==> src/rtl/prz_flag_pkg.sv <==
// Shared flag encoding for the prz core: flag vector layout and the
// condition mnemonics decoded by the conditional-jump mask unit.
package prz_flag_pkg;

   localparam int unsigned FLAG_W   = 4;
   localparam int unsigned FLAG_Z   = 0;
   localparam int unsigned FLAG_S   = 1;
   localparam int unsigned FLAG_C   = 2;
   localparam int unsigned FLAG_OVR = 3;

   typedef logic [FLAG_W-1:0] flags_t;

   // Pairs differ only in bit 0: even = negated, odd = asserted condition
   typedef enum logic [3:0] {
      COND_NEVER = 4'b0000,
      COND_ALW   = 4'b0001,
      COND_NC    = 4'b0010,
      COND_C     = 4'b0011,
      COND_NZ    = 4'b0100,
      COND_Z     = 4'b0101,
      COND_NS    = 4'b0110,
      COND_S     = 4'b0111,
      COND_NO    = 4'b1000,
      COND_O     = 4'b1001,
      COND_LS    = 4'b1010,
      COND_HI    = 4'b1011,
      COND_LT    = 4'b1100,
      COND_GE    = 4'b1101,
      COND_LE    = 4'b1110,
      COND_GT    = 4'b1111
   } cond_e;

endpackage

==> src/rtl/flag_stack.sv <==
// Small LIFO holding saved flag vectors; push and pop together is a no-op.
// Overflow and underflow drop the operation and raise a sticky error.
module flag_stack #(
   parameter int unsigned WIDTH = 4,
   parameter int unsigned DEPTH = 4
) (
   input  logic             clk_i,
   input  logic             rst_i,
   input  logic             push,
   input  logic             pop,
   input  logic [WIDTH-1:0] din,
   output logic [WIDTH-1:0] dout,
   output logic             full,
   output logic             empty,
   output logic             err
);

   localparam int unsigned AW = $clog2(DEPTH);
   localparam int unsigned CW = AW + 1;

   logic [WIDTH-1:0] mem [DEPTH];
   logic [CW-1:0]    count_q;
   logic [CW-1:0]    count_d;
   logic             do_push;
   logic             do_pop;
   logic             err_d;

   always_comb begin
      do_push = push && !pop && !full;
      do_pop  = pop && !push && !empty;
      err_d   = err || (push && !pop && full) || (pop && !push && empty);
      count_d = count_q;
      if (do_push) begin
         count_d = count_q + CW'(1);
      end else if (do_pop) begin
         count_d = count_q - CW'(1);
      end
   end

   // full/empty are registered alongside the count they decode
   always_ff @(posedge clk_i or posedge rst_i) begin
      if (rst_i) begin
         count_q <= '0;
         full    <= 1'b0;
         empty   <= 1'b1;
         err     <= 1'b0;
      end else begin
         count_q <= count_d;
         full    <= (count_d == CW'(DEPTH));
         empty   <= (count_d == '0);
         err     <= err_d;
      end
   end

   always_ff @(posedge clk_i) begin
      if (do_push) begin
         mem[count_q[AW-1:0]] <= din;
      end
   end

   assign dout = mem[AW'(count_q - CW'(1))];

endmodule

==> src/rtl/flag_unit.sv <==
// Status-flag register for the prz core: derives Z/S/C/OVR from the ALU,
// with explicit load and a LIFO save/restore path.
module flag_unit
   import prz_flag_pkg::*;
#(
   parameter int unsigned DATA_WIDTH  = 16,
   parameter int unsigned STACK_DEPTH = 4
) (
   input  logic                  clk_i,
   input  logic                  rst_i,
   input  logic [DATA_WIDTH-1:0] alu_res_i,
   input  logic                  alu_carry_i,
   input  logic                  alu_ovr_i,
   input  logic                  flag_we_i,
   input  logic                  flag_ld_i,
   input  logic [FLAG_W-1:0]     flag_ld_data_i,
   input  logic                  flag_push_i,
   input  logic                  flag_pop_i,
   output logic                  z_flag_o,
   output logic                  s_flag_o,
   output logic                  c_flag_o,
   output logic                  ovr_flag_o,
   output logic [FLAG_W-1:0]     flags_o,
   output logic                  stack_full_o,
   output logic                  stack_empty_o,
   output logic                  stack_err_o
);

   flags_t flags_q;
   flags_t flags_d;
   flags_t alu_flags;
   flags_t stack_top;

   flag_stack #(
      .WIDTH (FLAG_W),
      .DEPTH (STACK_DEPTH)
   ) u_stack (
      .clk_i (clk_i),
      .rst_i (rst_i),
      .push  (flag_push_i),
      .pop   (flag_pop_i),
      .din   (flags_q),
      .dout  (stack_top),
      .full  (stack_full_o),
      .empty (stack_empty_o),
      .err   (stack_err_o)
   );

   always_comb begin
      alu_flags           = '0;
      alu_flags[FLAG_Z]   = (alu_res_i == '0);
      alu_flags[FLAG_S]   = alu_res_i[DATA_WIDTH-1];
      alu_flags[FLAG_C]   = alu_carry_i;
      alu_flags[FLAG_OVR] = alu_ovr_i;
   end

   // Restore from stack wins only for a lone pop that actually has an entry
   always_comb begin
      flags_d = flags_q;
      if (flag_pop_i && !flag_push_i && !stack_empty_o) begin
         flags_d = stack_top;
      end else if (flag_ld_i) begin
         flags_d = flag_ld_data_i;
      end else if (flag_we_i) begin
         flags_d = alu_flags;
      end
   end

   always_ff @(posedge clk_i or posedge rst_i) begin
      if (rst_i) begin
         flags_q <= '0;
      end else begin
         flags_q <= flags_d;
      end
   end

   assign flags_o    = flags_q;
   assign z_flag_o   = flags_q[FLAG_Z];
   assign s_flag_o   = flags_q[FLAG_S];
   assign c_flag_o   = flags_q[FLAG_C];
   assign ovr_flag_o = flags_q[FLAG_OVR];

endmodule

==> config.mk <==
export PLATFORM = ihp-sg13g2
export DESIGN_NAME = flag_unit
export DESIGN_NICKNAME = d
export VERILOG_FILES = /design/src/rtl/prz_flag_pkg.sv /design/src/rtl/flag_stack.sv /design/src/rtl/flag_unit.sv
export SDC_FILE = /design/constraint.sdc
export NUM_CORES = 1
export LEC_CHECK = 0
export BUFFER_PORTS_ARGS = -buffer_cell sg13g2_buf_1
export CORE_MARGIN = 18
export CORE_UTILIZATION = 57
export CTS_CLUSTER_DIAMETER = 100
export DETAILED_ROUTE_END_ITERATION = 8
export PLACE_DENSITY = 0.86
export SYNTH_ARGS = -nofsm -noshare
export SYNTH_HDL_FRONTEND = slang
export SYNTH_HIERARCHICAL = 1
export SYNTH_SLANG_ARGS = --single-unit
==> constraint.sdc <==
create_clock -name clk_i -period 1.8 [get_ports clk_i]
set_clock_uncertainty 0.15 [all_clocks]
set_input_delay 0.18 -clock clk_i [delete_from_list [all_inputs] [get_ports clk_i]]
set_output_delay 0.18 -clock clk_i [all_outputs]
set_load 0.02 [all_outputs]
==> metrics.yaml, run 1 <==
run_status: "finished, final reports clean"
setup.worst_path.class: "flop to flop"
p_int_mw: 1.527
grt_pass1_wl_um: 7099
ctsHoldBuffers: 0
yosysTopAreaCellShare_pct: 50.62
synthMuxAreaShare_pct: 20.55
final_util_pct: 68.18
insertion_delay_ns: 0.20
min_path_type: "input pin to flop"
vdd_drop_max_mv: 5.897
dpl.hpwl_um: 3706
synth_area_um2: 2517
syn-mean-instance-area_um2: 21.51
crit_path_start_kind: "flop"
drv_fanout: 0
fin_tns_setup_ns: 0
numCtsBuffers: 5
yosys.area_share.simple_pct: 15.79
num_rows: 17
initial_utilization_pct: 59.55
metal2_length_um: 2373
pwr-share-clk_pct: 8.6
grt_pass1_vias: 1067
fmax_ghz: 0.7186
switching_power_mw: 0.5170
grt_max_degree: 9
cp_data_required_time_ns: 1.75
end_kind: "flop"
ys_types: 32
antenna_found_initial: 0
dpl_worst_slack_ns: 0.4231
clk_pin_slew_ns: 0.07
worstPathArrival_ns: 1.34
power-per-cell-area_nw_per_um2: 709.4
crit_fanout: 7
wl_per_cell_um: 25.98
drive_above_1_share_pct: 8.671
cts_resized: 0
slowest_delay_ns: 0.44
power_frac_comb_pct: 28.9
ys_seq_area_share_pct: 50.62
synth_area_leader_cell: "dfrbpq_1"
syn_inst: 117
final_max_slew_viol_count: 0
synth.most_common_cell: "dfrbpq_1"
grt-ovfl-total: 0
timing.max_cap.violations: 0
relSlewSlack_pct: 81.28
rsz0062_at_grt: "no"
crit_chain: "inv_1, nor4_2, mux2_1"
synthTopCellsByCount: "dfrbpq_1, mux2_1, nor2b_1"
antenna_cells: 0
first_pass_iters: 4
tap-cell-count: 0
whs_path_depth: 4
leakage_nw: 96.92
finalCriticalPeriod_ns: 1.392
sequentialPowerShare_pct: 62.6
tightest_slew_ns: 0.4693
ant_nets: 0
cts.sinks: 26
gp_congestion: 0.6032
fin_nets: 201
vias: 987
synthToLayoutAreaGrowth_pct: 14.49
wl_um: 4494
cts_setup_buffers: 0
fin_crit_sh_pct: 77.31
reg2reg_depth: 3
crit_slowest_cell: "nor4_2"
cts-htree-levels: 2
hold_viol: 0
wl_metal3_um: 2090
synth_comb_area_leader: "multiplexers"
synth-seq-cells: 26
synthFlopType: "dfrbpq_1"
synth_area_leaders: "dfrbpq_1, mux2_1, mux4_1"
cts_buffer_depth: 2
fp.dieH_um: 102.4
drc_errors: 0
reg2reg_slack_ns: 0.41
avgViaCountPerCell: 5.705
sw_frac_of_total_pct: 25.29
reg2reg_from: "u_stack/count_q[0]$_DFF_PP0_"
nFillCells: 206
tritoncts: "done"
synth_warnings: 4
synth_xor_area_share_pct: 1.730
die_w_um: 102.4
dr_wl_metal4_um: 30
drtIter0Drc: 51
clockRootBuffer: "buf_2"
synth_compound_area_share_pct: 5.330
r2r-end: "u_stack/mem[3][2]$_DFFE_PP_"
hp-start: "flag_ld_data_i[2]"
ioPinCount: 39
coreArea_um2: 4226
min_to: "flags_o[2]$_DFFE_PP0P_"
setup_ws_ns: 0.4085
portBuffers: 38
fp.dieArea_um2: 10500
setup_violations: 0
grt_usage_pct: 6.337
==> stage by stage <==
stage | cell area [µm²] | hold WS [ns] | power (mW) | cells
floorplan | 2625 | 0.1381 | 1.776 | 132
global placement | 2825 | 0.1218 | 1.864 | 166
detailed placement | 2825 | 0.1260 | 1.889 | 166
CTS | 2881 | 0.08357 | 2.056 | 173
global route | 2881 | 0.08108 | 2.142 | 173
finish | 2881 | 0.08994 | 2.044 | 173
==> state kept, by name, summed over array words and instances, names as in the netlist <==
name             count
u_stack/count_q      3
u_stack/err          1
u_stack/mem         16
u_stack/full         1
flags_o              4
u_stack/empty        1
==> final cells by class <==
cell class,instances,area [µm²],share of cell area [%]
clock inverters,2,10.89,0.3778
clock buffers,5,45.36,1.574
flip-flops and latches,26,1274,44.21
tie cells,16,116.1,4.030
inverters,6,45.36,1.574
repair buffers,41,297.6,10.33
multi-input cells,77,1092,37.91
==> cells by family after synthesis <==
logic type / count (synthesis)
AO/OA/AOI/OAI: 13
flip-flops: 26
other: 1
XOR/XNOR: 3
AND/OR/NAND/NOR: 37
multiplexers: 24
buffers and inverters: 13
==> placed cells by master, fill, tap and decap left out <==
cell type  Yosys  routed
inv_8          1       1
nor2_2         1       1
a21oi_1        3       3
mux4_1         4       4
nor2_1         1       1
mux2_2         1       1
tiehi          1      16
buf_1          4      41
nor4_1         2       2
o21ai_1        4       4
nor3_2         5       5
dfrbpq_1      26      26
nor3_1         3       3
buf_2          1       5
a21o_1         1       1
or2_1          1       1
nand3b_1       1       1
nand2_1        5       5
nor4_2         1       1
nand2b_1       6       6
mux2_1        19      19
and2_1         1       1
xnor2_1        3       3
a22oi_1        4       4
inv_1          5       7
or4_1          1       1
a221oi_1       1       1
nor2b_1        7       7
and3_1         1       1
nand2b_2       1       1
==> how the worst max path moves through the flow <==
stage                                       from                          end  slack [ns]  depth (start not counted)
floorplan           u_stack/count_q[1]$_DFF_PP0_  u_stack/mem[3][0]$_DFFE_PP_        0.69                          4
global placement    u_stack/count_q[0]$_DFF_PP0_  u_stack/mem[3][1]$_DFFE_PP_        0.41                          3
detailed placement  u_stack/count_q[0]$_DFF_PP0_  u_stack/mem[3][2]$_DFFE_PP_        0.42                          3
CTS                 u_stack/count_q[0]$_DFF_PP0_  u_stack/mem[3][2]$_DFFE_PP_        0.40                          3
global route        u_stack/count_q[0]$_DFF_PP0_  u_stack/mem[3][0]$_DFFE_PP_        0.34                          3
finish              u_stack/count_q[0]$_DFF_PP0_  u_stack/mem[3][2]$_DFFE_PP_        0.41                          3
==> critical path: cells and delay by family, from the launching register on <==
family,cells,cell delay [ns]
and+or+nand+nor,1,0.44
DFF,1,0.29
muxes,1,0.25
buffers and inverters,1,0.15
==> power by group through the flow <==
stage          clock [mW]  sequential (mW)  combinational, mW
2_1_floorplan           0             1.25              0.525
3_3_place_gp            0             1.29              0.576
3_5_place_dp            0             1.30              0.593
4_1_cts             0.182             1.28              0.596
5_1_grt             0.202             1.30              0.639
6_report            0.175             1.28              0.590
==> metal layers <==
metal   up-vias  global-route usage, %  share of wire (%)
Metal5        -                      0                  0
Metal4        0                      0               0.67
Metal3       12                  9.969                 47
Metal2      443                  16.19                 53
Metal1      532                      -                  -
No activity file was read; power rests on OpenSTA's default activity.
==> run 2, diff against run 1 <==
--- a/config.mk
+++ b/config.mk
@@ -7,10 +7,10 @@
 export LEC_CHECK = 0
 export BUFFER_PORTS_ARGS = -buffer_cell sg13g2_buf_1
 export CORE_MARGIN = 18
-export CORE_UTILIZATION = 57
+export CORE_UTILIZATION = 48
 export CTS_CLUSTER_DIAMETER = 100
 export DETAILED_ROUTE_END_ITERATION = 8
-export PLACE_DENSITY = 0.86
+export PLACE_DENSITY = 0.77
 export SYNTH_ARGS = -nofsm -noshare
 export SYNTH_HDL_FRONTEND = slang
 export SYNTH_HIERARCHICAL = 1
==> constraint.sdc (replaced) <==
create_clock -name clk_i -period 1.2 [get_ports clk_i]
set_clock_uncertainty 0.15 [all_clocks]
set_input_delay 0.12 -clock clk_i [delete_from_list [all_inputs] [get_ports clk_i]]
set_output_delay 0.12 -clock clk_i [all_outputs]
set_load 0.02 [all_outputs]
==> metrics.yaml, run 2 (synthesized netlist as in run 1, its figures left out) <==
run_status: "finished, final reports clean"
final_max_slew_viol_count: 0
dr_wl_metal4_um: 142
fp.dieArea_um2: 11750
cp_data_required_time_ns: 1.14
crit_path_start_kind: "flop"
metal2_length_um: 2676
cts_buffer_depth: 2
vias: 994
hold_ws_ns: 0.04807
fp.dieH_um: 108.4
final_util_pct: 60.15
tightest_slew_ns: 0.2450
vdd_drop_max_mv: 7.350
initial_utilization_pct: 51.37
hold_viol: 0
ctsHoldBuffers: 0
ant_nets: 0
gp_congestion: 0.4530
reg2reg_depth: 4
reg2reg_from: "u_stack/count_q[0]$_DFF_PP0_"
cts.sinks: 26
antenna_cells: 0
insertion_delay_ns: 0.20
cts-htree-levels: 2
drv_fanout: 0
cts_setup_buffers: 0
cp.buffers_inverters: 1
setup.worst_path.class: "flop to flop"
relSlewSlack_pct: 90.23
clockRootBuffer: "buf_4"
crit_start: "u_stack/count_q[0]$_DFF_PP0_"
fin_tns_setup_ns: 0
crit_fanout: 5
power-per-cell-area_nw_per_um2: 1084
crit_slowest_cell: "a221oi_1"
worst-path-stages: 4
finalCriticalPeriod_ns: 1.117
path_delay_family: "compound AO/OA/AOI/OAI gates"
worstPathArrival_ns: 1.06
final_cell_mix: "buf_1, dfrbpq_1, mux2_1"
fin_nets: 205
cts_resized: 0
numCtsBuffers: 5
grt_pass1_wl_um: 7200
nFillCells: 257
clk_pin_slew_ns: 0.05
r2r-end: "u_stack/full$_DFF_PP0_"
whs_path_depth: 4
grt_max_degree: 9
grt_usage_pct: 5.657
tritoncts: "done"
leakage_nw: 136.0
avgViaCountPerCell: 5.616
ioPinCount: 39
slowest_delay_ns: 0.26
timing.max_cap.violations: 0
grt-ovfl-total: 0
die_w_um: 108.4
reg2reg_slack_ns: 0.08
end_kind: "flop"
min_path_type: "input pin to flop"
portBuffers: 38
rsz0062_at_grt: "no"
drc_errors: 0
final_common_cell: "buf_1"
drive_above_1_share_pct: 9.605
synthToLayoutAreaGrowth_pct: 17.09
dpl_worst_slack_ns: 0.05687
fmax_ghz: 0.8950
wl_um: 4649
largest_reg_flops: 16
coreArea_um2: 4899
setup_ws_ns: 0.08268
dpl.hpwl_um: 3841
num_rows: 18
tap-cell-count: 0
grt_pass1_vias: 1068
drtIter0Drc: 38
fin_crit_sh_pct: 93.11
crit_chain: "buf_1, a221oi_1, and2_1, mux2_2"
wl_metal3_um: 1830
endpoint: "u_stack/full$_DFF_PP0_"
antenna_found_initial: 0
wl_per_cell_um: 26.27
setup_violations: 0
first_pass_iters: 4
-- run 2: final cells by class --
class,count,area (µm²),share of cell area (%)
tie cells,16,116.1,3.941
repair buffers,45,335.7,11.39
multi-input cells,77,1092,37.07
flip-flops and latches,26,1274,43.23
clock inverters,2,10.89,0.3695
inverters,6,45.36,1.539
clock buffers,5,72.58,2.463
-- run 2: worst min path at each step --
stage | to | start | slack [ns]
after floorplan | flags_o[0]$_DFFE_PP0P_ | flag_push_i | 0.13
after global placement | u_stack/err$_DFF_PP0_ | u_stack/err$_DFF_PP0_ | 0.12
after detailed placement | u_stack/err$_DFF_PP0_ | u_stack/err$_DFF_PP0_ | 0.13
after CTS | flags_o[2]$_DFFE_PP0P_ | flag_ld_data_i[2] | 0.04
after global routing | flags_o[3]$_DFFE_PP0P_ | flag_ld_data_i[3] | 0.04
final | flags_o[2]$_DFFE_PP0P_ | flag_ld_data_i[2] | 0.05
-- run 2: routing by layer --
metal | global-route usage [%] | share of wire (%)
Metal2 | 15.10 | 58
Metal3 | 8.413 | 39
Metal4 | 0 | 3.1
Metal5 | 0 | 0
-- run 2: worst min-delay path, cell delays in order --
cell	delay, ns
buf_1	0.05
nand2_1	0.03
o21ai_1	0.04
mux2_1	0.11
-- run 2: metrics by stage --
stage	total power [mW]	cell area (µm²)	std cells
3_3_place_gp	2.852	2863	170
6_report	3.193	2947	177
5_1_grt	3.366	2947	177
4_1_cts	3.224	2947	177
2_1_floorplan	2.665	2625	132
3_5_place_dp	2.880	2863	170
-- run 2: power by group --
group | switching, mW | internal, mW
Sequential | 0.215 | 1.69
Combinational | 0.405 | 0.537
Clock | 0.183 | 0.159
==> run 3, diff against run 2 <==
--- a/config.mk
+++ b/config.mk
@@ -5,12 +5,14 @@
 export SDC_FILE = /design/constraint.sdc
 export NUM_CORES = 1
 export LEC_CHECK = 0
+export ABC_AREA = 1
 export BUFFER_PORTS_ARGS = -buffer_cell sg13g2_buf_1
 export CORE_MARGIN = 18
 export CORE_UTILIZATION = 48
 export CTS_CLUSTER_DIAMETER = 100
 export DETAILED_ROUTE_END_ITERATION = 8
 export PLACE_DENSITY = 0.77
+export SLEW_MARGIN = 5
 export SYNTH_ARGS = -nofsm -noshare
 export SYNTH_HDL_FRONTEND = slang
 export SYNTH_HIERARCHICAL = 1
==> metrics.yaml, run 3 <==
hold_ws_ns: 0.02011
avgViaCountPerCell: 5.251
final_common_cell: "nand2_1"
fin_crit_sh_pct: 90.99
synth_area_um2: 2444
tightest_slew_ns: 0.2489
synth-seq-cells: 26
final_cell_mix: "nand2_1, buf_1, dfrbpq_1"
timing.max_cap.violations: 0
final_util_pct: 60.40
num_rows: 18
vdd_drop_max_mv: 6.678
grt_pass1_wl_um: 7315
finalCriticalPeriod_ns: 1.092
tap-cell-count: 0
cp_data_required_time_ns: 1.11
power_mw: 2.940
crit_slowest_cell: "dfrbpq_1"
antenna_found_initial: 0
cts_buffer_depth: 2
synthFlopType: "dfrbpq_1"
regArea_um2: 1274
synth.most_common_cell: "nand2_1"
cts-htree-levels: 2
synth_area_leaders: "dfrbpq_1, nand2_1, o21ai_1"
fmax_ghz: 0.9158
power-per-cell-area_nw_per_um2: 1007
dpl.hpwl_um: 3764
ioPinCount: 39
reg2reg_from: "u_stack/count_q[0]$_DFF_PP0_"
placed_area_um2: 2821
vias: 1192
crit_start: "u_stack/count_q[0]$_DFF_PP0_"
drtIter0Drc: 129
fin_tns_setup_ns: 0
yosysTopAreaCellShare_pct: 52.12
setup.worst_path.class: "flop to flop"
grt_usage_pct: 5.896
grt-ovfl-total: 0
drive_above_1_share_pct: 7.930
largest_reg_flops: 16
run_status: "finished, final reports clean"
wl_um: 4542
multi_input_area_um2: 1043
relSlewSlack_pct: 90.07
fin_nets: 255
ys_seq_area_share_pct: 52.12
hold_viol: 0
portBuffers: 38
die_w_um: 107.4
synthTopCellsByCount: "nand2_1, dfrbpq_1, o21ai_1"
grt_max_degree: 9
crit_path_start_kind: "flop"
min_path_type: "input pin to flop"
tritoncts: "done"
clk_pin_slew_ns: 0.05
leakage_nw: 129.0
first_pass_iters: 4
cts.sinks: 26
setup_violations: 0
insertion_delay_ns: 0.19
syn-mean-instance-area_um2: 14.55
wl_per_cell_um: 20.01
fp.dieArea_um2: 11530
clockRootBuffer: "buf_4"
grt_pass1_vias: 1183
crit_fanout: 8
drv_fanout: 0
ys_types: 19
end_kind: "flop"
final_max_slew_viol_count: 0
finalInstanceArea_um2: 2919
synth_warnings: 4
rsz0062_at_grt: "no"
nFillCells: 281
slowest_delay_ns: 0.26
drc_errors: 0
worstPathArrival_ns: 1.00
synthToLayoutAreaGrowth_pct: 19.45
antenna_cells: 0
fp.dieH_um: 107.4
coreArea_um2: 4834
crit_chain: "nand2_1, inv_1, nand2_2, buf_1, o21ai_1"
initial_utilization_pct: 50.56
gp_congestion: 0.4431
numCtsBuffers: 5
hp-start: "flag_we_i"
syn_inst: 168
ant_nets: 0
synth_area_leader_cell: "dfrbpq_1"
-- run 3: cell types whose count changed after synthesis, sizes merged, moves of 4 or more --
cell,change
nand2b,-6
mux2,-18
mux4,-4
o21ai,+15
nor2,+13
a21oi,+4
nor3,-4
nand2,+44
inv,+12
nand3,+10
-- run 3: cell families after synthesis --
| logic type | count (synthesis) | synth area share [%] |
|---|---|---|
| other cells | 1 | 0.2970 |
| mux | 2 | 1.485 |
| xor+xnor | 1 | 0.5940 |
| compound gates | 31 | 11.87 |
| buf+inv | 22 | 5.494 |
| flops | 26 | 52.12 |
| simple gates | 85 | 28.14 |
-- run 3: stage by stage --
stage	setup slack, ns	instances
after floorplan	0.1535	183
after global placement	0.07322	220
final	0.1081	227
after CTS	0.04292	227
after global routing	0.0003592	227
after detailed placement	0.05160	220
-- run 3: final cells by class --
class | count | share of cell area (%)
Tie cell | 16 | 3.978
Clock buffer | 5 | 2.486
Multi-Input combinational cell | 119 | 35.74
Clock inverter | 2 | 0.3729
Inverter | 18 | 3.605
Sequential cell | 26 | 43.63
Timing Repair Buffer | 41 | 10.19
-- run 3: path summary, 6_finish.rpt --
kind	end	slack (ns)	cells past startpoint
setup / recovery	u_stack/mem[3][3]$_DFFE_PP_	0.11	5
hold / removal	flags_o[0]$_DFFE_PP0P_	0.02	4
setup reg to reg	u_stack/mem[3][3]$_DFFE_PP_	0.11	5
hold reg to reg	u_stack/mem[3][1]$_DFFE_PP_	0.15	2
max in group asynchronous	u_stack/count_q[2]$_DFF_PP0_	0.74	2
min in group asynchronous	flags_o[0]$_DFFE_PP0P_	0.06	2
-- run 3: power by group --
group	internal (mW)	switching [mW]
sequential	1.66	0.172
clock	0.159	0.174
combinational	0.292	0.484
-- run 3: critical path, delay by kind of cell, from the launching register on --
kind | cells | cell delay, ns
flip-flops | 1 | 0.26
AO/OA/AOI/OAI | 1 | 0.11
buffers and inverters | 2 | 0.26
AND/OR/NAND/NOR | 2 | 0.18
-- run 3: metal layers --
metal	share of wire [%]	wire length [µm]	up-vias	GRT usage (%)
Metal5	0	0	-	0
Metal4	2.9	131	0	0
Metal3	38	1726	31	8.469
Metal2	59	2685	495	16.06
Metal1	-	-	666	-
-- run 3: what timing repair did --
item	CTS	global route
setup endpoints to repair	0	11
hold buffers	0	0
resized for setup	0	4
setup buffers	0	0
